This run uses the IHP SG13G2 PDK with a modified .lib file. The gates' delay, capacitance and power values were changed, so the results differ from those of the original IHP SG13G2. The other PDK files (.lef, .gds, wire RC) are unchanged.

**src/rtl/mips_pkg.sv**
```systemverilog
// Shared definitions for the MIPS fetch stage: FSM states and instruction-field constants.
// StHalt exists only when FETCH_ALIGN_CHECK_EN is defined.
package mips_pkg;

  typedef enum logic [2:0] {
    StIdle  = 3'd0,
    StFetch = 3'd1,
    StWait  = 3'd2,
    StHold  = 3'd3,
    StDrain = 3'd4
`ifdef FETCH_ALIGN_CHECK_EN
    ,
    StHalt  = 3'd5
`endif
  } fetch_state_e;

  localparam logic [31:0] NOP = 32'h0000_0000;

  localparam int unsigned OPCODE_MSB = 31;
  localparam int unsigned OPCODE_LSB = 26;

  localparam logic [31:0] PC_INC = 32'd4;

endpackage

```
**src/rtl/pc_reg.sv**
```systemverilog
// Program counter register: async reset to RESET_PC, load has priority over increment.
module pc_reg
  import mips_pkg::*;
#(
  parameter logic [31:0] RESET_PC = 32'h0000_0000
) (
  input  logic        clk,
  input  logic        reset_n,
  input  logic        load,
  input  logic [31:0] load_pc,
  input  logic        inc,
  output logic [31:0] pc
);

  logic [31:0] pc_q;

  always_ff @(posedge clk or negedge reset_n) begin
    if (!reset_n) begin
      pc_q <= RESET_PC;
    end else if (load) begin
      pc_q <= load_pc;
    end else if (inc) begin
      pc_q <= pc_q + PC_INC;
    end
  end

  assign pc = pc_q;

endmodule

```
**src/rtl/fetch_unit.sv**
```systemverilog
// Instruction fetch stage: holds the PC, issues single-outstanding imem requests, hands
// instructions to decode. Optional FETCH_ALIGN_CHECK_EN halts fetch on a misaligned redirect.
module fetch_unit
  import mips_pkg::*;
#(
  parameter logic [31:0] RESET_PC = 32'h0000_0000
) (
  input  logic        clk,
  input  logic        reset_n,
  output logic        imem_req,
  output logic [31:0] imem_addr,
  input  logic        imem_rvalid,
  input  logic [31:0] imem_rdata,
  output logic [31:0] instr,
  output logic [5:0]  opcode,
  output logic [31:0] instr_pc,
  output logic [31:0] pc_plus4,
  output logic        instr_valid,
  input  logic        instr_ready,
  input  logic        redirect_valid,
  input  logic [31:0] redirect_pc,
  output logic        fetch_misalign
);

  fetch_state_e state_q, state_d;

  logic [31:0] pc;
  logic [31:0] target_pc;
  logic        pc_load;
  logic        pc_inc;
  logic        capture;
  logic        halted;
  logic        misaligned;

  logic [31:0] instr_q;
  logic [31:0] instr_pc_q;
  logic [31:0] pc_plus4_q;
  logic        instr_valid_q;

`ifdef FETCH_ALIGN_CHECK_EN
  assign misaligned = (redirect_pc[1:0] != 2'b00);
  assign halted     = (state_q == StHalt);
`else
  logic unused_redirect_lsb;
  assign unused_redirect_lsb = ^redirect_pc[1:0];
  assign misaligned          = 1'b0;
  assign halted              = 1'b0;
`endif

  // Low bits are dropped so the PC can never become misaligned.
  assign target_pc = {redirect_pc[31:2], 2'b00};

  pc_reg #(
    .RESET_PC(RESET_PC)
  ) u_pc_reg (
    .clk    (clk),
    .reset_n(reset_n),
    .load   (pc_load),
    .load_pc(target_pc),
    .inc    (pc_inc),
    .pc     (pc)
  );

  always_comb begin
    state_d = state_q;
    pc_load = 1'b0;
    pc_inc  = 1'b0;
    capture = 1'b0;

    unique case (state_q)
      StIdle:  state_d = StFetch;
      StFetch: state_d = StWait;
      StWait: begin
        if (imem_rvalid) begin
          capture = 1'b1;
          pc_inc  = 1'b1;
          state_d = StHold;
        end
      end
      StHold: begin
        if (instr_valid_q && instr_ready) begin
          state_d = StFetch;
        end
      end
      StDrain: begin
        if (imem_rvalid) begin
          state_d = StFetch;
        end
      end
      default: state_d = state_q;
    endcase

    // Redirect overrides everything; a response arriving in the same cycle is the stale one,
    // so it is dropped and no drain is needed.
    if (redirect_valid && !halted && !misaligned) begin
      capture = 1'b0;
      pc_inc  = 1'b0;
      pc_load = 1'b1;
      unique case (state_q)
        StWait, StDrain: state_d = imem_rvalid ? StFetch : StDrain;
        default:         state_d = StFetch;
      endcase
    end

`ifdef FETCH_ALIGN_CHECK_EN
    if (redirect_valid && !halted && misaligned) begin
      capture = 1'b0;
      pc_inc  = 1'b0;
      state_d = StHalt;
    end
`endif
  end

  always_ff @(posedge clk or negedge reset_n) begin
    if (!reset_n) begin
      state_q       <= StIdle;
      instr_q       <= NOP;
      instr_pc_q    <= 32'h0000_0000;
      pc_plus4_q    <= PC_INC;
      instr_valid_q <= 1'b0;
    end else begin
      state_q       <= state_d;
      instr_valid_q <= (state_d == StHold);
      if (capture) begin
        instr_q    <= imem_rdata;
        instr_pc_q <= pc;
        pc_plus4_q <= pc + PC_INC;
      end
    end
  end

  assign imem_req    = (state_q == StFetch);
  assign imem_addr   = pc;
  assign instr       = instr_q;
  assign opcode      = instr_q[OPCODE_MSB:OPCODE_LSB];
  assign instr_pc    = instr_pc_q;
  assign pc_plus4    = pc_plus4_q;
  assign instr_valid = instr_valid_q;

  // Sticky by construction: only reset leaves StHalt.
`ifdef FETCH_ALIGN_CHECK_EN
  assign fetch_misalign = halted;
`else
  assign fetch_misalign = 1'b0;
`endif

endmodule
```
**config.mk**
```make
export PLATFORM = ihp-sg13g2
export DESIGN_NAME = fetch_unit
export DESIGN_NICKNAME = d
export VERILOG_FILES = /design/src/rtl/mips_pkg.sv /design/src/rtl/pc_reg.sv /design/src/rtl/fetch_unit.sv
export SDC_FILE = /design/constraint.sdc
export NUM_CORES = 1
export LEC_CHECK = 0
export BUFFER_PORTS_ARGS = -buffer_cell sg13g2_buf_4
export CORE_MARGIN = 22
export CORE_UTILIZATION = 56
export DETAILED_ROUTE_END_ITERATION = 16
export LIB_FILES = /design/modified/sg13g2_stdcell_typ_1p20V_25C.lib
export MAX_ROUTING_LAYER = Metal4
export PLACE_DENSITY = 0.88
export SYNTH_ARGS = -nofsm -noshare
export SYNTH_HDL_FRONTEND = slang
export SYNTH_SLANG_ARGS = --single-unit
```
**constraint.sdc**
```tcl
create_clock -name clk -period 1.3 [get_ports clk]
set_input_delay 0.39 -clock clk [delete_from_list [all_inputs] [get_ports clk]]
set_output_delay 0.39 -clock clk [all_outputs]
set_load 0.05 [all_outputs]
```
**ihp-sg13g2_excerpts/config.mk**
```make
# Some lines of ihp-sg13g2/config.mk
# A value set with ?= is a default, which the design's own settings replace.
export DONT_USE_CELLS += \
sg13g2_lgcp_1 \
sg13g2_sighold \
sg13g2_slgcp_1 \
sg13g2_dfrbp_2
export MIN_ROUTING_LAYER    ?= Metal2
export MAX_ROUTING_LAYER    ?= Metal5
```
**ihp-sg13g2_excerpts/tech.lef**
```lef
# Some lines of ihp-sg13g2/lef/sg13g2_tech.lef
LAYER Metal2
  TYPE ROUTING ;
  DIRECTION VERTICAL ;
  PITCH 0.48 ;
  WIDTH 0.20 ;
END Metal2
LAYER Metal3
  TYPE ROUTING ;
  DIRECTION HORIZONTAL ;
  PITCH 0.42 ;
  WIDTH 0.20 ;
END Metal3
LAYER Metal4
  TYPE ROUTING ;
  DIRECTION VERTICAL ;
  PITCH 0.48 ;
  WIDTH 0.20 ;
END Metal4
LAYER Metal5
  TYPE ROUTING ;
  DIRECTION HORIZONTAL ;
  PITCH 0.42 ;
  WIDTH 0.20 ;
END Metal5
# Some lines of ihp-sg13g2/lef/sg13g2_stdcell.lef
SITE CoreSite
  CLASS CORE ;
  SIZE 0.48 BY 3.78 ;
END CoreSite
```
**ihp-sg13g2_excerpts/setRC.tcl**
```tcl
# Some lines of ihp-sg13g2/setRC.tcl
# kohm/um and pF/um, for estimates until the routed wires are extracted.
set_layer_rc -layer Metal2 -resistance 2.53519E-03 -capacitance 1.69121E-04
set_layer_rc -layer Metal3 -resistance 1.54329E-03 -capacitance 1.82832E-04
set_layer_rc -layer Metal4 -resistance 6.31424E-04 -capacitance 1.66454E-04
set_layer_rc -layer Metal5 -resistance 6.84051E-04 -capacitance 8.57431E-05
set_wire_rc -signal -resistance 2.07259E-03 -capacitance 1.73072E-04
set_wire_rc -clock -resistance 2.48603E-03 -capacitance 1.44812E-04
```
**ihp-sg13g2_excerpts/modified/cells.lib**
```liberty
/* modified .lib (not the original values) */
/* Excerpt of the modified library that the flow read. It holds, for a selection of cell families,
   the type with the most total area after synthesis (run 1). It also covers part of the worst setup
   path after synthesis (run 1). Delay tables are given for some arcs of that path, cut to the rows
   and columns near its slews and loads. Where several tables fit an arc's edges, the slowest sets
   its delay; tables that set no delay on this path are left out. Further tables are examples, with
   their first few index points only. Other cells, attributes and tables are omitted. */
/* /design/modified/sg13g2_stdcell_typ_1p20V_25C.lib (modified) */
library (sg13g2_stdcell_typ_1p20V_25C) {
  delay_model : table_lookup;
  capacitive_load_unit (1,pf);
  leakage_power_unit : "1pW";
  time_unit : "1ns";
  voltage_unit : "1V";
  input_threshold_pct_fall : 50;
  input_threshold_pct_rise : 50;
  nom_voltage : 1.2;
  output_threshold_pct_fall : 50;
  output_threshold_pct_rise : 50;
  slew_lower_threshold_pct_fall : 20;
  slew_lower_threshold_pct_rise : 20;
  slew_upper_threshold_pct_fall : 80;
  slew_upper_threshold_pct_rise : 80;
  power_lut_template (POWER_7x7ds1) {
    variable_1 : input_transition_time;
    variable_2 : total_output_net_capacitance;
  }
  lu_table_template (TIMING_DELAY_7x7ds1) {
    variable_1 : input_net_transition;
    variable_2 : total_output_net_capacitance;
  }
  power_lut_template (passive_POWER_7x1ds1) {
    variable_1 : input_transition_time;
  }
  cell (sg13g2_a21oi_1) {
    area : 9.072;
    cell_leakage_power : 107.608;
    pin (Y) {
      direction : "output";
      function : "!((A1*A2)+B1)";
      timing () {
        related_pin : "A1";
        timing_sense : negative_unate;
        timing_type : combinational;
        cell_rise (TIMING_DELAY_7x7ds1) {
          index_1 ("0.0186, 0.0966, 0.174");
          index_2 ("0.001, 0.0234, 0.039");
          values ( \
            "0.0403428, 0.153685, 0.231113", \
            "0.0624771, 0.181599, 0.259392", \
            "0.0745935, 0.205069, 0.283852" \
          );
        }
      }
    }
    pin (A1) {
      direction : "input";
      capacitance : 0.00201933;
    }
    pin (A2) {
      direction : "input";
      capacitance : 0.00204316;
    }
    pin (B1) {
      direction : "input";
      capacitance : 0.00192845;
    }
  }
  cell (sg13g2_and3_1) {
    area : 12.7008;
    cell_leakage_power : 233.193;
    pin (X) {
      direction : "output";
      function : "(A*B*C)";
      timing () {
        related_pin : "A";
        timing_sense : positive_unate;
        timing_type : combinational;
        cell_rise (TIMING_DELAY_7x7ds1) {
          index_1 ("0.0186, 0.0966, 0.174");
          index_2 ("0.001, 0.0234");
          values ( \
            "0.0467482, 0.0860642", \
            "0.063284, 0.102865", \
            "0.0753215, 0.115701" \
          );
        }
      }
    }
    pin (A) {
      direction : "input";
      capacitance : 0.00245965;
    }
    pin (B) {
      direction : "input";
      capacitance : 0.00243898;
    }
    pin (C) {
      direction : "input";
      capacitance : 0.00244681;
    }
  }
  cell (sg13g2_buf_1) {
    area : 7.2576;
    cell_leakage_power : 104.801;
    pin (X) {
      direction : "output";
      function : "A";
    }
    pin (A) {
      direction : "input";
      capacitance : 0.00224076;
    }
  }
  cell (sg13g2_buf_2) {
    area : 9.072;
    pin (X) {
      direction : "output";
      function : "A";
      timing () {
        related_pin : "A";
        timing_sense : positive_unate;
        timing_type : combinational;
        cell_rise (TIMING_DELAY_7x7ds1) {
          index_1 ("0.0186, 0.0966");
          index_2 ("0.001, 0.0468, 0.078");
          values ( \
            "0.0313982, 0.0706731, 0.0951815", \
            "0.0523647, 0.0922449, 0.116726" \
          );
        }
      }
    }
    pin (A) {
      direction : "input";
      capacitance : 0.00259307;
    }
  }
  cell (sg13g2_dfrbpq_1) {
    area : 48.9888;
    cell_leakage_power : 760.669;
    pin (Q) {
      direction : "output";
      function : "IQ";
      timing () {
        related_pin : "CLK";
        timing_sense : non_unate;
        timing_type : rising_edge;
        cell_rise (TIMING_DELAY_7x7ds1) {
          index_1 ("0.0186, 0.0966");
          index_2 ("0.001, 0.0234");
          values ( \
            "0.112545, 0.15952", \
            "0.139596, 0.186985" \
          );
        }
      }
    }
    pin (CLK) {
      direction : "input";
      capacitance : 0.00204956;
      internal_power () {
        rise_power (passive_POWER_7x1ds1) {
          index_1 ("0.0186, 0.0966");
          values ( \
            "0.0173435, 0.016737" \
          );
        }
      }
    }
    pin (D) {
      direction : "input";
      capacitance : 0.00105052;
    }
    pin (RESET_B) {
      direction : "input";
      capacitance : 0.00376413;
    }
    ff (IQ,IQN) {
      clear : "RESET_B'";
      clocked_on : "CLK";
      next_state : "D";
    }
  }
  cell (sg13g2_inv_1) {
    area : 5.4432;
    cell_leakage_power : 114.036;
    pin (Y) {
      direction : "output";
      function : "!(A)";
      timing () {
        related_pin : "A";
        timing_sense : negative_unate;
        timing_type : combinational;
        cell_rise (TIMING_DELAY_7x7ds1) {
          index_1 ("0.0186, 0.0966");
          index_2 ("0.001, 0.0234");
          values ( \
            "0.0129558, 0.053485", \
            "0.025095, 0.0802488" \
          );
        }
      }
    }
    pin (A) {
      direction : "input";
      capacitance : 0.00212191;
    }
  }
  cell (sg13g2_mux2_1) {
    area : 18.144;
    cell_leakage_power : 335.021;
    pin (X) {
      direction : "output";
      function : "(!S*A0)+(S*A1)";
      internal_power () {
        related_pin : "S";
        rise_power (POWER_7x7ds1) {
          index_1 ("0.0186, 0.0966, 0.174");
          index_2 ("0.001, 0.0234, 0.039");
          values ( \
            "0.0133429, 0.0139023, 0.0139428", \
            "0.0132086, 0.0137397, 0.0138255", \
            "0.0131627, 0.0135898, 0.0136803" \
          );
        }
      }
    }
    pin (A0) {
      direction : "input";
      capacitance : 0.00280836;
    }
    pin (A1) {
      direction : "input";
      capacitance : 0.00291346;
    }
    pin (S) {
      direction : "input";
      capacitance : 0.00510081;
    }
  }
  cell (sg13g2_mux2_2) {
    area : 19.9584;
    pin (X) {
      direction : "output";
      function : "(!S*A0)+(S*A1)";
      timing () {
        related_pin : "S";
        timing_sense : negative_unate;
        timing_type : combinational;
        when : "(A0 * !A1)";
        cell_fall (TIMING_DELAY_7x7ds1) {
          index_1 ("0.0186, 0.0966, 0.174");
          index_2 ("0.001, 0.0468");
          values ( \
            "0.151962, 0.226626", \
            "0.183651, 0.258555", \
            "0.203893, 0.278612" \
          );
        }
      }
    }
    pin (A0) {
      direction : "input";
      capacitance : 0.0027998;
    }
    pin (A1) {
      direction : "input";
      capacitance : 0.00290402;
    }
    pin (S) {
      direction : "input";
      capacitance : 0.0050926;
    }
  }
  cell (sg13g2_nand2_1) {
    area : 7.2576;
    cell_leakage_power : 74.746;
    pin (Y) {
      direction : "output";
      function : "!(A*B)";
    }
    pin (A) {
      direction : "input";
      capacitance : 0.00199129;
    }
    pin (B) {
      direction : "input";
      capacitance : 0.0020549;
    }
  }
  cell (sg13g2_nand2b_1) {
    area : 9.072;
    pin (Y) {
      direction : "output";
      function : "!(!A_N*B)";
      timing () {
        related_pin : "B";
        timing_sense : negative_unate;
        timing_type : combinational;
        cell_fall (TIMING_DELAY_7x7ds1) {
          index_1 ("0.0186, 0.0966");
          index_2 ("0.001, 0.0234");
          values ( \
            "0.0257417, 0.0901041", \
            "0.041595, 0.114217" \
          );
        }
      }
    }
    pin (A_N) {
      direction : "input";
      capacitance : 0.0015471;
    }
    pin (B) {
      direction : "input";
      capacitance : 0.00208751;
    }
  }
  cell (sg13g2_nor2_1) {
    area : 7.2576;
    cell_leakage_power : 101.167;
    pin (Y) {
      direction : "output";
      function : "!(A+B)";
    }
    pin (A) {
      direction : "input";
      capacitance : 0.00291905;
    }
    pin (B) {
      direction : "input";
      capacitance : 0.0028023;
    }
  }
  cell (sg13g2_nor3_1) {
    area : 9.072;
    pin (Y) {
      direction : "output";
      function : "!(A+B+C)";
      timing () {
        related_pin : "C";
        timing_sense : negative_unate;
        timing_type : combinational;
        cell_rise (TIMING_DELAY_7x7ds1) {
          index_1 ("0.0186, 0.0966");
          index_2 ("0.001, 0.0234");
          values ( \
            "0.0527712, 0.245667", \
            "0.0767309, 0.273907" \
          );
        }
      }
    }
    pin (A) {
      direction : "input";
      capacitance : 0.00289054;
    }
    pin (B) {
      direction : "input";
      capacitance : 0.00290137;
    }
    pin (C) {
      direction : "input";
      capacitance : 0.00278281;
    }
  }
  cell (sg13g2_o21ai_1) {
    area : 9.072;
    cell_leakage_power : 136.771;
    pin (Y) {
      direction : "output";
      function : "!((A1+A2)*B1)";
      timing () {
        related_pin : "A1";
        timing_sense : negative_unate;
        timing_type : combinational;
        cell_rise (TIMING_DELAY_7x7ds1) {
          index_1 ("0.0186, 0.0966, 0.174");
          index_2 ("0.001, 0.0234, 0.039");
          values ( \
            "0.0347576, 0.116286, 0.172112", \
            "0.0495811, 0.133137, 0.189109", \
            "0.0592197, 0.147558, 0.203735" \
          );
        }
      }
    }
    pin (A1) {
      direction : "input";
      capacitance : 0.00306811;
    }
    pin (A2) {
      direction : "input";
      capacitance : 0.00303995;
    }
    pin (B1) {
      direction : "input";
      capacitance : 0.00292076;
    }
  }
  cell (sg13g2_or4_1) {
    area : 14.5152;
    cell_leakage_power : 229.602;
    pin (X) {
      direction : "output";
      function : "(A+B+C+D)";
      timing () {
        related_pin : "A";
        timing_sense : positive_unate;
        timing_type : combinational;
        cell_rise (TIMING_DELAY_7x7ds1) {
          index_1 ("0.0186, 0.0966");
          index_2 ("0.001, 0.0234");
          values ( \
            "0.047285, 0.0960337", \
            "0.077441, 0.126083" \
          );
        }
      }
    }
    pin (A) {
      direction : "input";
      capacitance : 0.00201852;
    }
    pin (B) {
      direction : "input";
      capacitance : 0.00194778;
    }
    pin (C) {
      direction : "input";
      capacitance : 0.00192222;
    }
    pin (D) {
      direction : "input";
      capacitance : 0.00185819;
    }
  }
  cell (sg13g2_tielo) {
    area : 7.2576;
    cell_leakage_power : 80.4087;
    pin (L_LO) {
      direction : "output";
      function : "0";
    }
  }
  cell (sg13g2_xor2_1) {
    area : 14.5152;
    cell_leakage_power : 340.063;
    pin (X) {
      direction : "output";
      function : "(A^B)";
      timing () {
        related_pin : "A";
        timing_sense : non_unate;
        timing_type : combinational;
        cell_rise (TIMING_DELAY_7x7ds1) {
          index_1 ("0.0186, 0.0966");
          index_2 ("0.001, 0.0234, 0.039");
          values ( \
            "0.0311249, 0.101054, 0.148947", \
            "0.04629, 0.118597, 0.166646" \
          );
        }
      }
      internal_power () {
        related_pin : "B";
        rise_power (POWER_7x7ds1) {
          index_1 ("0.0186, 0.0966");
          index_2 ("0.001, 0.0234");
          values ( \
            "0.0115776, 0.0108954", \
            "0.0104422, 0.0103518" \
          );
        }
      }
    }
    pin (A) {
      direction : "input";
      capacitance : 0.00505584;
    }
    pin (B) {
      direction : "input";
      capacitance : 0.00451934;
    }
  }
}
```
The following results are with the modified .lib, not the original.
# The excerpt's cells in the synthesized netlist (run 1)
[synth_cells_by_type]
columns = ["lib_cell", "count", "area_um2"]
rows = [
  ["dfrbpq_1", 126, 6172.6],
  ["mux2_1", 62, 1124.9],
  ["xor2_1", 29, 420.9],
  ["nand2_1", 49, 355.6],
  ["o21ai_1", 33, 299.4],
  ["nor2_1", 36, 261.3],
  ["a21oi_1", 24, 217.7],
  ["buf_1", 30, 217.7],
  ["buf_2", 11, 99.8],
  ["or4_1", 4, 58.1],
  ["inv_1", 10, 54.4],
  ["nor3_1", 5, 45.4],
  ["and3_1", 3, 38.1],
  ["nand2b_1", 4, 36.3],
  ["mux2_2", 1, 20.0],
  ["tielo", 1, 7.3],
  ["types not in the excerpt (17)", 113, 1489.5],
  ["all cells", 541, 10919.0],
]

# Slew, load and delay along the worst setup path after synthesis (run 1)
# No wires, ideal clock.
[synth_path_start]
kind = "input port to flip-flop"
port_arrival_ns = 0.3900
[synth_arcs]
columns = ["lib_cell", "pins", "edge_in_out", "in_slew_ns", "load_cap_pF", "cell_delay_ns", "out_arrival_ns"]
rows = [
  ["nand2b_1", "B->Y", "rise->fall", 0.0000, 0.0022, 0.0253, 0.4153],
  ["buf_1", "A->X", "fall->fall", 0.0200, 0.0156, 0.0500, 0.4653],
  ["nor3_1", "C->Y", "fall->rise", 0.0319, 0.0026, 0.0710, 0.5363],
  ["buf_2", "A->X", "rise->rise", 0.0719, 0.0280, 0.0691, 0.6054],
  ["buf_2", "A->X", "rise->rise", 0.0385, 0.0515, 0.0798, 0.6852],
  ["mux2_2", "S->X", "rise->fall", 0.0636, 0.0011, 0.1704, 0.8556],
]
[synth_capture]
t_arrival_ns = 0.8556
required_time_ns = 1.2116
path_slack_ns = 0.3560

The following results are with the modified .lib, not the original.
==> reports/qor.yml, run 1 <==
min_path:
  hold_path_depth: 2
  holdCritStartpoint: "instr_pc[2]"
  whs_endpoint: "instr_pc[2]"
  hold_path.class: "reg -> reg"
grt:
  grt_pass1_vias: 5055
  metal2_usage: 0.2562
  use_metal4: 0.0008032
  grtUsagemetal3: 0.1637
  grt_util_all_layers: 0.1424
  busiest_layer: "Metal2"
  grt_pass1_wl_mm: 38.61
  grt_max_degree: 17
  antenna_found_initial: 0
  gr-total-overflow: 0
power:
  power_leakage_uw: 0.5031
  p_total_uw: 24570
  clock_power_share: 0.246
  switching_share: 0.2236
  seq_power_share: 0.487
  peakVddDrop_v: 0.01046
  internal_power_uw: 19080
  p_sw_uw: 5493
  combPwrFrac: 0.266
  p_per_area_nw_per_um2: 1618
synthesis:
  seq_area_frac_synth: 0.5653
  synth_flop_cell: "dfrbpq_1"
  postSynthAreaPerCell_um2: 20.18
  synth_cells: 541
  yosys_register_bits: 126
  ys_warn_count: 1
  synth_area_um2: 10920
  yosysUniqueCellTypes: 33
floorplan:
  die_y_um: 183.6
  num_io_pins: 206
  die_area_um2: 33720
  die_x_um: 183.6
  start_util: 0.5764
  core_um2: 18940
  nWellTaps: 0
  fp-row-count: 36
timing:
  fin_crit_sh: 0.8929
  drv_fanout: 1
  setup_viol: 0
  hold_viol_final: 0
  fin_skew_ns: 0.006307
  fmax_ghz: 0.8615
  rsz0062_at_grt: "false"
  final-max-slew-violation-count: 0
  finalCriticalPeriod_ns: 1.161
  finalSetupTns_ns: 0
  slew_headroom: 0.8966
  tightest_slew_ns: 0.2593
worst_setup_path:
  r2r_end: "u_pc_reg.pc[31]"
  path_class: "reg -> reg"
  path_max_fanout: 8
  r2r-start: "u_pc_reg.pc[3]"
  required_ns: 1.40
  cp-end-kind: "flip-flop"
  r2r_cells: 5
  ff2ff_setup_slack_ns: 0.14
  setup.worst_path.start_class: "flip-flop"
  arrival_ns: 1.26
detailed_routing:
  vias: 4862
  antenna_left: 0
  wl_metal4_um: 557
  drtIter0Drc: 252
  via_per_inst: 6.040
  drc: 0
  firstDrtPassIters: 4
  wl_metal3_mm: 11.88
  routedWlPerCell_um: 32.30
  wl_mm: 26.00
  wl_metal2_mm: 13.56
final_layout:
  layout_common_cells: "197 x buf_4, 126 x dfrbpq_1, 63 x buf_1, 62 x mux2_1, 49 x nand2_1"
  num_antenna_cells: 0
  final_common_cell: "buf_4"
  drive_gt1_frac: 0.3292
  fin_nets: 874
  largest_reg_flops: 32
  areaGrowthSynthToFinish_pct: 39.10
clocking:
  cts_made_buffers: 49
  h-tree-depth: 5
  cts_root_buf: "buf_8"
  clk_latency_ns: 0.19
  cts_hold_buffers: 0
  cts_tree: "done"
  clk_pin_slew_ns: 0.01
  cts_buffer_depth: 3
  cts.sinks: 126
  post-cts-setup-buffer-count: 0
  cts.repair.resized: 0
place:
  dp_hpwl_mm: 19.61
  port_buffers: 196
  place.gp.congestion: 0.7494
run:
  maxCapViolations: 0
status:
  violations: "fanout limit"
  status: "finished, violations left"
[how the worst max path moves through the flow]
stage	end	depth (start not counted)	slack, ns	from
floorplan	instr_pc[12]	6	0.36	imem_rvalid
global placement	instr_pc[15]	6	0.15	imem_rvalid
detailed placement	instr_pc[15]	6	0.13	imem_rvalid
CTS	u_pc_reg.pc[31]	5	0.12	u_pc_reg.pc[3]
global route	u_pc_reg.pc[31]	5	0.02	u_pc_reg.pc[3]
finish	u_pc_reg.pc[31]	5	0.14	u_pc_reg.pc[3]
[stage by stage]
stage | std cells | setup slack, ns | cell area (um^2) | utilization | hold slack, ns
6_report | 805 | 0.1392 | 15190 | 0.8018 | 0.1917
2_1_floorplan | 547 | 0.3560 | 10960 | - | 0.2056
4_1_cts | 805 | 0.1179 | 15190 | 0.8018 | 0.1922
3_3_place_gp | 754 | 0.1483 | 13670 | 0.7218 | 0.1863
3_5_place_dp | 754 | 0.1265 | 13670 | 0.7218 | 0.1903
5_1_grt | 805 | 0.01563 | 15190 | 0.8018 | 0.2028
[synth_stat cells, types with 2 or more instances]
master | count | area [um^2]
nand4_1 | 15 | 163.3
mux2_1 | 62 | 1125
a22oi_1 | 2 | 21.70
nand2_1 | 49 | 355.6
o21ai_1 | 33 | 299.4
a21oi_1 | 24 | 217.7
and2_1 | 4 | 36.29
nor4_2 | 5 | 108.9
xor2_1 | 29 | 420.9
and3_1 | 3 | 38.10
nor2b_1 | 4 | 36.29
buf_1 | 30 | 217.7
a21oi_2 | 4 | 58.06
or4_1 | 4 | 58.06
buf_4 | 9 | 130.6
nand3b_1 | 4 | 50.80
dfrbpq_1 | 126 | 6173
nor3_1 | 5 | 45.36
xnor2_1 | 24 | 348.4
nand3_1 | 27 | 244.9
buf_2 | 11 | 99.79
nand2b_1 | 4 | 36.29
buf_8 | 9 | 212.3
nor2_1 | 36 | 261.3
inv_1 | 10 | 54.43
[kinds of logic after synthesis]
family	after synthesis	share of synthesized area
and+or+nand+nor	165	0.1374
DFF	126	0.5653
buffers and inverters	69	0.06547
AOI/OAI and AO/OA	64	0.05583
muxes	63	0.1049
xor gates and xnor gates	53	0.07046
other	1	0.0006647
[cell type report]
class	instances	area (um^2)
Clock buffer	49	1504
Timing Repair Buffer	266	3371
Fill cell	643	3754
Tie cell	7	50.80
Multi-Input combinational cell	345	4024
Sequential cell	126	6173
Inverter	10	54.43
Clock inverter	2	10.89
[power by group through the flow]
stage / logic [uW] / registers, uW / clock network, uW
after floorplan: 1550 / 14100 / 0
after global placement: 6500 / 11900 / 0
after detailed placement: 6570 / 12000 / 0
after CTS: 6620 / 12000 / 6080
after global routing: 6810 / 12100 / 6280
final: 6550 / 12000 / 6050
[routing by layer]
| layer | vias to the layer above | share of wire |
|---|---|---|
| Metal1 | 2452 | - |
| Metal2 | 2301 | 0.52 |
| Metal3 | 109 | 0.46 |
| Metal4 | 0 | 0.021 |
| Metal5 | - | 0 |
[critical path: stages, from the launching register on]
cell and delay (ns):
dfrbpq_1 0.19, nand4_1 0.25, nor2_2 0.23, nand4_1 0.22, or4_1 0.16, nand3_1 0.03
No activity file was read; power rests on OpenSTA's default activity.
==> inputs of run 2 (changes only) <==
Settings changed: RECOVER_POWER from default to 25.
The following results are with the modified .lib, not the original.
==> run 2 against run 1 <==
  * Global-route usage unchanged
  * Maximum frequency unchanged
  * Critical endpoint unchanged
  * The run still ends with fanout limit unresolved
  * Highest routed layer unchanged
  * Largest cell class unchanged
  * Clock skew about the same
==> reports/qor.yml, run 2 (synthesis results as in run 1) <==
detailed_routing:
  wl_metal4_um: 559  # +0.36%
  via_per_inst: 6.045  # about the same
  vias: 4866  # +0.082%
  wl_mm: 25.99  # about the same
  top_layer_used: "Metal4"
  routedWlPerCell_um: 32.29  # about the same
  drtIter0Drc: 252  # unchanged
  wl_metal2_mm: 13.55  # about the same
  firstDrtPassIters: 4  # unchanged
  antenna_left: 0  # unchanged
  wl_metal3_mm: 11.88  # unchanged
  drc: 0  # unchanged
timing:
  finalCriticalPeriod_ns: 1.161  # unchanged
  fin_crit_sh: 0.8929  # unchanged
  setup_viol: 0  # unchanged
  fin_skew_ns: 0.006323  # +0.00001574 ns
  hold_viol_final: 0  # unchanged
  drv_fanout: 1  # unchanged
  finalSetupTns_ns: 0  # unchanged
  slew_headroom: 0.8966  # unchanged
  tightest_slew_ns: 0.2593  # unchanged
  fmax_ghz: 0.8615  # unchanged
  hold_slack_ns: 0.1917  # unchanged
  rsz0062_at_grt: "false"
  final-max-slew-violation-count: 0  # unchanged
power:
  p_per_area_nw_per_um2: 1618  # about the same
  peakVddDrop_v: 0.01046  # about the same
  power_leakage_uw: 0.5035  # about the same
final_layout:
  multi_input_area_um2: 4024  # unchanged
  areaGrowthSynthToFinish_pct: 39.03  # about the same
  fin_nets: 874  # unchanged
  largest_reg_flops: 32  # unchanged
  num_antenna_cells: 0  # unchanged
  nFillCells: 644  # +0.16%
  layout_common_cells: "196 x buf_4, 126 x dfrbpq_1, 64 x buf_1, 62 x mux2_1, 49 x nand2_1"
  drive_gt1_frac: 0.3280  # -0.001242
  regArea_um2: 6173  # unchanged
  final_common_cell: "buf_4"
  utilization: 0.8014  # about the same
status:
  status: "finished, violations left"
  violations: "fanout limit"
worst_setup_path:
  required_ns: 1.40  # about the same
  path_class: "reg -> reg"
  crit_path_frequent_cell: "nand4_1"
  slowest_delay_ns: 0.25  # about the same
  cp-end-kind: "flip-flop"
  path_cells: "nand4_1 -> nor2_2 -> nand4_1 -> or4_1 -> nand3_1"
  critPathBufInv: 0  # unchanged
  cp_slowest_cell: "nand4_1"
  arrival_ns: 1.26  # about the same
  path_max_fanout: 8  # unchanged
  setup.worst_path.start_class: "flip-flop"
  crit_family: "simple AND/OR/NAND/NOR gates"
clocking:
  cts_buffer_depth: 3  # unchanged
  post-cts-setup-buffer-count: 0  # unchanged
  cts_hold_buffers: 0  # unchanged
  h-tree-depth: 5  # unchanged
  cts_tree: "done"
  cts_made_buffers: 49  # unchanged
  cts.sinks: 126  # unchanged
  clk_pin_slew_ns: 0.01  # about the same
  cts.repair.resized: 0  # unchanged
  cts_root_buf: "buf_8"
  clk_latency_ns: 0.19  # about the same
floorplan:
  nWellTaps: 0  # unchanged
  core_um2: 18940  # unchanged
  num_io_pins: 206  # unchanged
  die_x_um: 183.6  # unchanged
  die_y_um: 183.6  # unchanged
  start_util: 0.5764  # unchanged
  die_area_um2: 33720  # unchanged
  fp-row-count: 36  # unchanged
place:
  place.gp.congestion: 0.7494  # unchanged
  dp_hpwl_mm: 19.61  # unchanged
  port_buffers: 196  # unchanged
grt:
  gr-total-overflow: 0  # unchanged
  antenna_found_initial: 0  # unchanged
  grt_pass1_wl_mm: 38.61  # unchanged
  grt_util_all_layers: 0.1424  # unchanged
  grt_pass1_vias: 5055  # unchanged
  grt_max_degree: 17  # unchanged
min_path:
  hold_path.class: "reg -> reg"
run:
  maxCapViolations: 0  # unchanged
run 2: final cells by class:
type / instances / share of cell area
clock buffer: 49 / 0.09908
clock inverter: 2 / 0.0007171
inverter: 10 / 0.003586
multi-input combinational: 345 / 0.2651
sequential: 126 / 0.4066
tie: 7 / 0.003346
timing repair buffer: 266 / 0.2216
run 2: report_power, final:
part / switching, uW / total (uW) / internal [uW]
Combinational: 3520 / 6550 / 3030
Clock: 1330 / 6050 / 4720
Sequential: 641 / 12000 / 11300
run 2: tightest hold or removal path, cell delays in order, from the launching register on:
cell and delay, ns:
dfrbpq_1 0.12, inv_1 0.02, o21ai_1 0.03
run 2: final timing paths:
kind	start	endpoint	slack, ns	depth (start not counted)
min	instr_pc[2]	instr_pc[2]	0.19	2
min in group asynchronous	reset_n	pc_plus4[15]	0.49	2
max in group asynchronous	reset_n	instr_pc[6]	0.57	4
max reg2reg	u_pc_reg.pc[3]	u_pc_reg.pc[31]	0.14	5
max	u_pc_reg.pc[3]	u_pc_reg.pc[31]	0.14	5
min reg2reg	instr_pc[2]	instr_pc[2]	0.19	2
run 2: layer usage:
metal,vias to the layer above,GRT usage
Metal1,2451,-
Metal4,0,0.0008032
Metal3,111,0.1637
Metal5,-,-
Metal2,2304,0.2562
run 2: per-stage QoR:
step	cell area, um^2	instances	total power [uW]	setup slack, ns
floorplan	10960	547	15650	0.3560
global placement	13670	754	18400	0.1483
detailed placement	13670	754	18530	0.1265
CTS	15190	805	24680	0.1179
global route	15180	805	25170	0.01563
finish	15180	805	24570	0.1392
==> inputs of run 3 (changes only) <==
Settings changed: CORE_ASPECT_RATIO from default to 1.25, CORE_UTILIZATION 56 to 52, CTS_CLUSTER_SIZE from default to 5, PLACE_DENSITY 0.88 to 0.83.
Clock period 1.3 ns to 1.2 ns, I/O delays scaled along.
The following results are with the modified .lib, not the original.
==> run 3 against run 2 <==
  * The run still ends with fanout limit unresolved
  * Final cell count rose by 0.99%
  * Sequential share of layout area fell by 0.20 points
  * Global-route usage fell by 0.39 points
  * Final area rose by 0.49%
  * Clock power rose by 8.3%
  * Hold slack improved by 0.0092 ns
  * Critical path type unchanged
  * Count of clock-buffer cells in the layout did not move
==> reports/qor.yml, run 3 (synthesis results as in run 1) <==
clocking:
  cts_made_buffers: 49  # unchanged
  cts.repair.resized: 0  # unchanged
  clk_pin_slew_ns: 0.01  # about the same
  cts_buffer_depth: 3  # unchanged
  cts_hold_buffers: 0  # unchanged
  clk_latency_ns: 0.19  # about the same
  h-tree-depth: 5  # unchanged
  cts.sinks: 126  # unchanged
  cts_tree: "done"
  cts_root_buf: "buf_8"
  post-cts-setup-buffer-count: 0  # unchanged
status:
  status: "finished, violations left"
  violations: "fanout limit"
timing:
  fin_crit_sh: 0.8764  # -0.01656
  drv_fanout: 1  # unchanged
  hold_viol_final: 0  # unchanged
  setup_ws_ns: 0.1483  # +0.009171 ns
  slew_headroom: 0.9182  # +0.02162
  finalSetupTns_ns: 0  # unchanged
  rsz0062_at_grt: "false"
  setup_viol: 0  # unchanged
  fmax_ghz: 0.9509  # +10%
  fin_skew_ns: 0.007538  # +0.001215 ns
  tightest_slew_ns: 0.2051  # -0.05420 ns
  finalCriticalPeriod_ns: 1.052  # -0.1092 ns
  final-max-slew-violation-count: 0  # unchanged
detailed_routing:
  wl_mm: 26.33  # +1.3%
  firstDrtPassIters: 4  # unchanged
  wl_metal2_mm: 14.64  # +8.0%
  drc: 0  # unchanged
  routedWlPerCell_um: 32.39  # +0.31%
  via_per_inst: 5.982  # -1.0%
  wl_metal3_mm: 11.05  # -7.0%
  drtIter0Drc: 233  # -7.5%
  wl_metal4_um: 645  # +15%
  antenna_left: 0  # unchanged
  vias: 4863  # -0.062%
place:
  post-place-ws_ns: 0.06004  # -0.06647 ns
  dp_hpwl_mm: 19.80  # +0.95%
  place.gp.congestion: 0.7673  # +2.4%
  place_area_um2: 13760  # +0.61%
  port_buffers: 196  # unchanged
power:
  power_leakage_uw: 0.6216  # +23%
  p_per_area_nw_per_um2: 1746  # +7.9%
  peakVddDrop_v: 0.03858  # +270%
  p_total_uw: 26630  # +8.4%
final_layout:
  num_antenna_cells: 0  # unchanged
  design_area_um2: 15260  # +0.49%
  fin_nets: 882  # +0.92%
  utilization: 0.7442  # -0.05723
  drive_gt1_frac: 0.3296  # +0.001693
  nFillCells: 814  # +26%
  final_common_cell: "buf_4"
  layout_common_cells: "195 x buf_4, 126 x dfrbpq_1, 68 x buf_1, 62 x mux2_1, 49 x nand2_1"
  largest_reg_flops: 32  # unchanged
  areaGrowthSynthToFinish_pct: 39.71
run:
  maxCapViolations: 0  # unchanged
worst_setup_path:
  cp-end-kind: "flip-flop"
  path_class: "reg -> reg"
  setup.worst_path.start_class: "flip-flop"
  path_max_fanout: 7  # -1
  arrival_ns: 1.15  # -0.11 ns
  required_ns: 1.30  # -0.10 ns
floorplan:
  core_um2: 20500  # +8.2%
  nWellTaps: 0  # unchanged
  num_io_pins: 206  # unchanged
  die_y_um: 206.0  # +12%
  start_util: 0.5327  # -0.04378
  fp-row-count: 42  # +17%
  die_area_um2: 35770  # +6.1%
  die_x_um: 173.6  # -5.5%
grt:
  gr-total-overflow: 0  # unchanged
  antenna_found_initial: 0  # unchanged
  grt_util_all_layers: 0.1385  # -0.003881
  grt_max_degree: 17  # unchanged
  grt_pass1_vias: 5060  # +0.099%
  grt_pass1_wl_mm: 39.23  # +1.6%
min_path:
  hold_path.class: "reg -> reg"
run 3: cell count changes in the layout (fill, tap and decap cells not counted):
cell / before / now
buf_1: 64 / 68
buf_4: 196 / 195
buf_2: 6 / 10
buf_8: 33 / 34
run 3: power by group:
group | internal, uW | switching [uW]
Clock | 5110 | 1440
Sequential | 12300 | 672
Combinational | 3290 | 3850
run 3: area by class of cell:
type / instances / area [um^2] / area share
sequential: 126 / 6173 / 0.4046
clock buffer: 49 / 1504 / 0.09860
tie: 7 / 50.80 / 0.003330
clock inverter: 2 / 10.89 / 0.0007136
timing repair buffer: 274 / 3438 / 0.2254
inverter: 10 / 54.43 / 0.003568
multi-input combinational: 345 / 4024 / 0.2638
run 3: routing by layer:
metal   part of all wire  vias to the layer above  track usage
Metal1                 -                     2481            -
Metal2              0.56                     2293       0.2701
Metal3              0.42                       89       0.1437
Metal4             0.024                        0            0
Metal5                 0                        -            -
run 3: through the flow:
stage | std cells | hold WS (ns)
after floorplan | 547 | 0.2056
after global placement | 762 | 0.1875
after detailed placement | 762 | 0.1979
after CTS | 813 | 0.2005
after global routing | 813 | 0.2078
final | 813 | 0.2008
run 3: final timing paths:
| check | startpoint | end | slack [ns] | depth (start not counted) |
|---|---|---|---|---|
| max | u_pc_reg.pc[16] | u_pc_reg.pc[27] | 0.15 | 5 |
| min | pc_plus4[30] | pc_plus4[30] | 0.20 | 2 |
| max reg2reg | u_pc_reg.pc[16] | u_pc_reg.pc[27] | 0.15 | 5 |
| min reg2reg | pc_plus4[30] | pc_plus4[30] | 0.20 | 2 |
| max in group asynchronous | reset_n | instr[13] | 0.49 | 4 |
| min in group asynchronous | reset_n | pc_plus4[2] | 0.42 | 2 |
run 3: critical path: stages (launching register included):
cell      delay [ns]
dfrbpq_1        0.18
nand3_1         0.17
nor4_2          0.24
nand3_1         0.20
or4_1           0.14
nand3_1         0.03
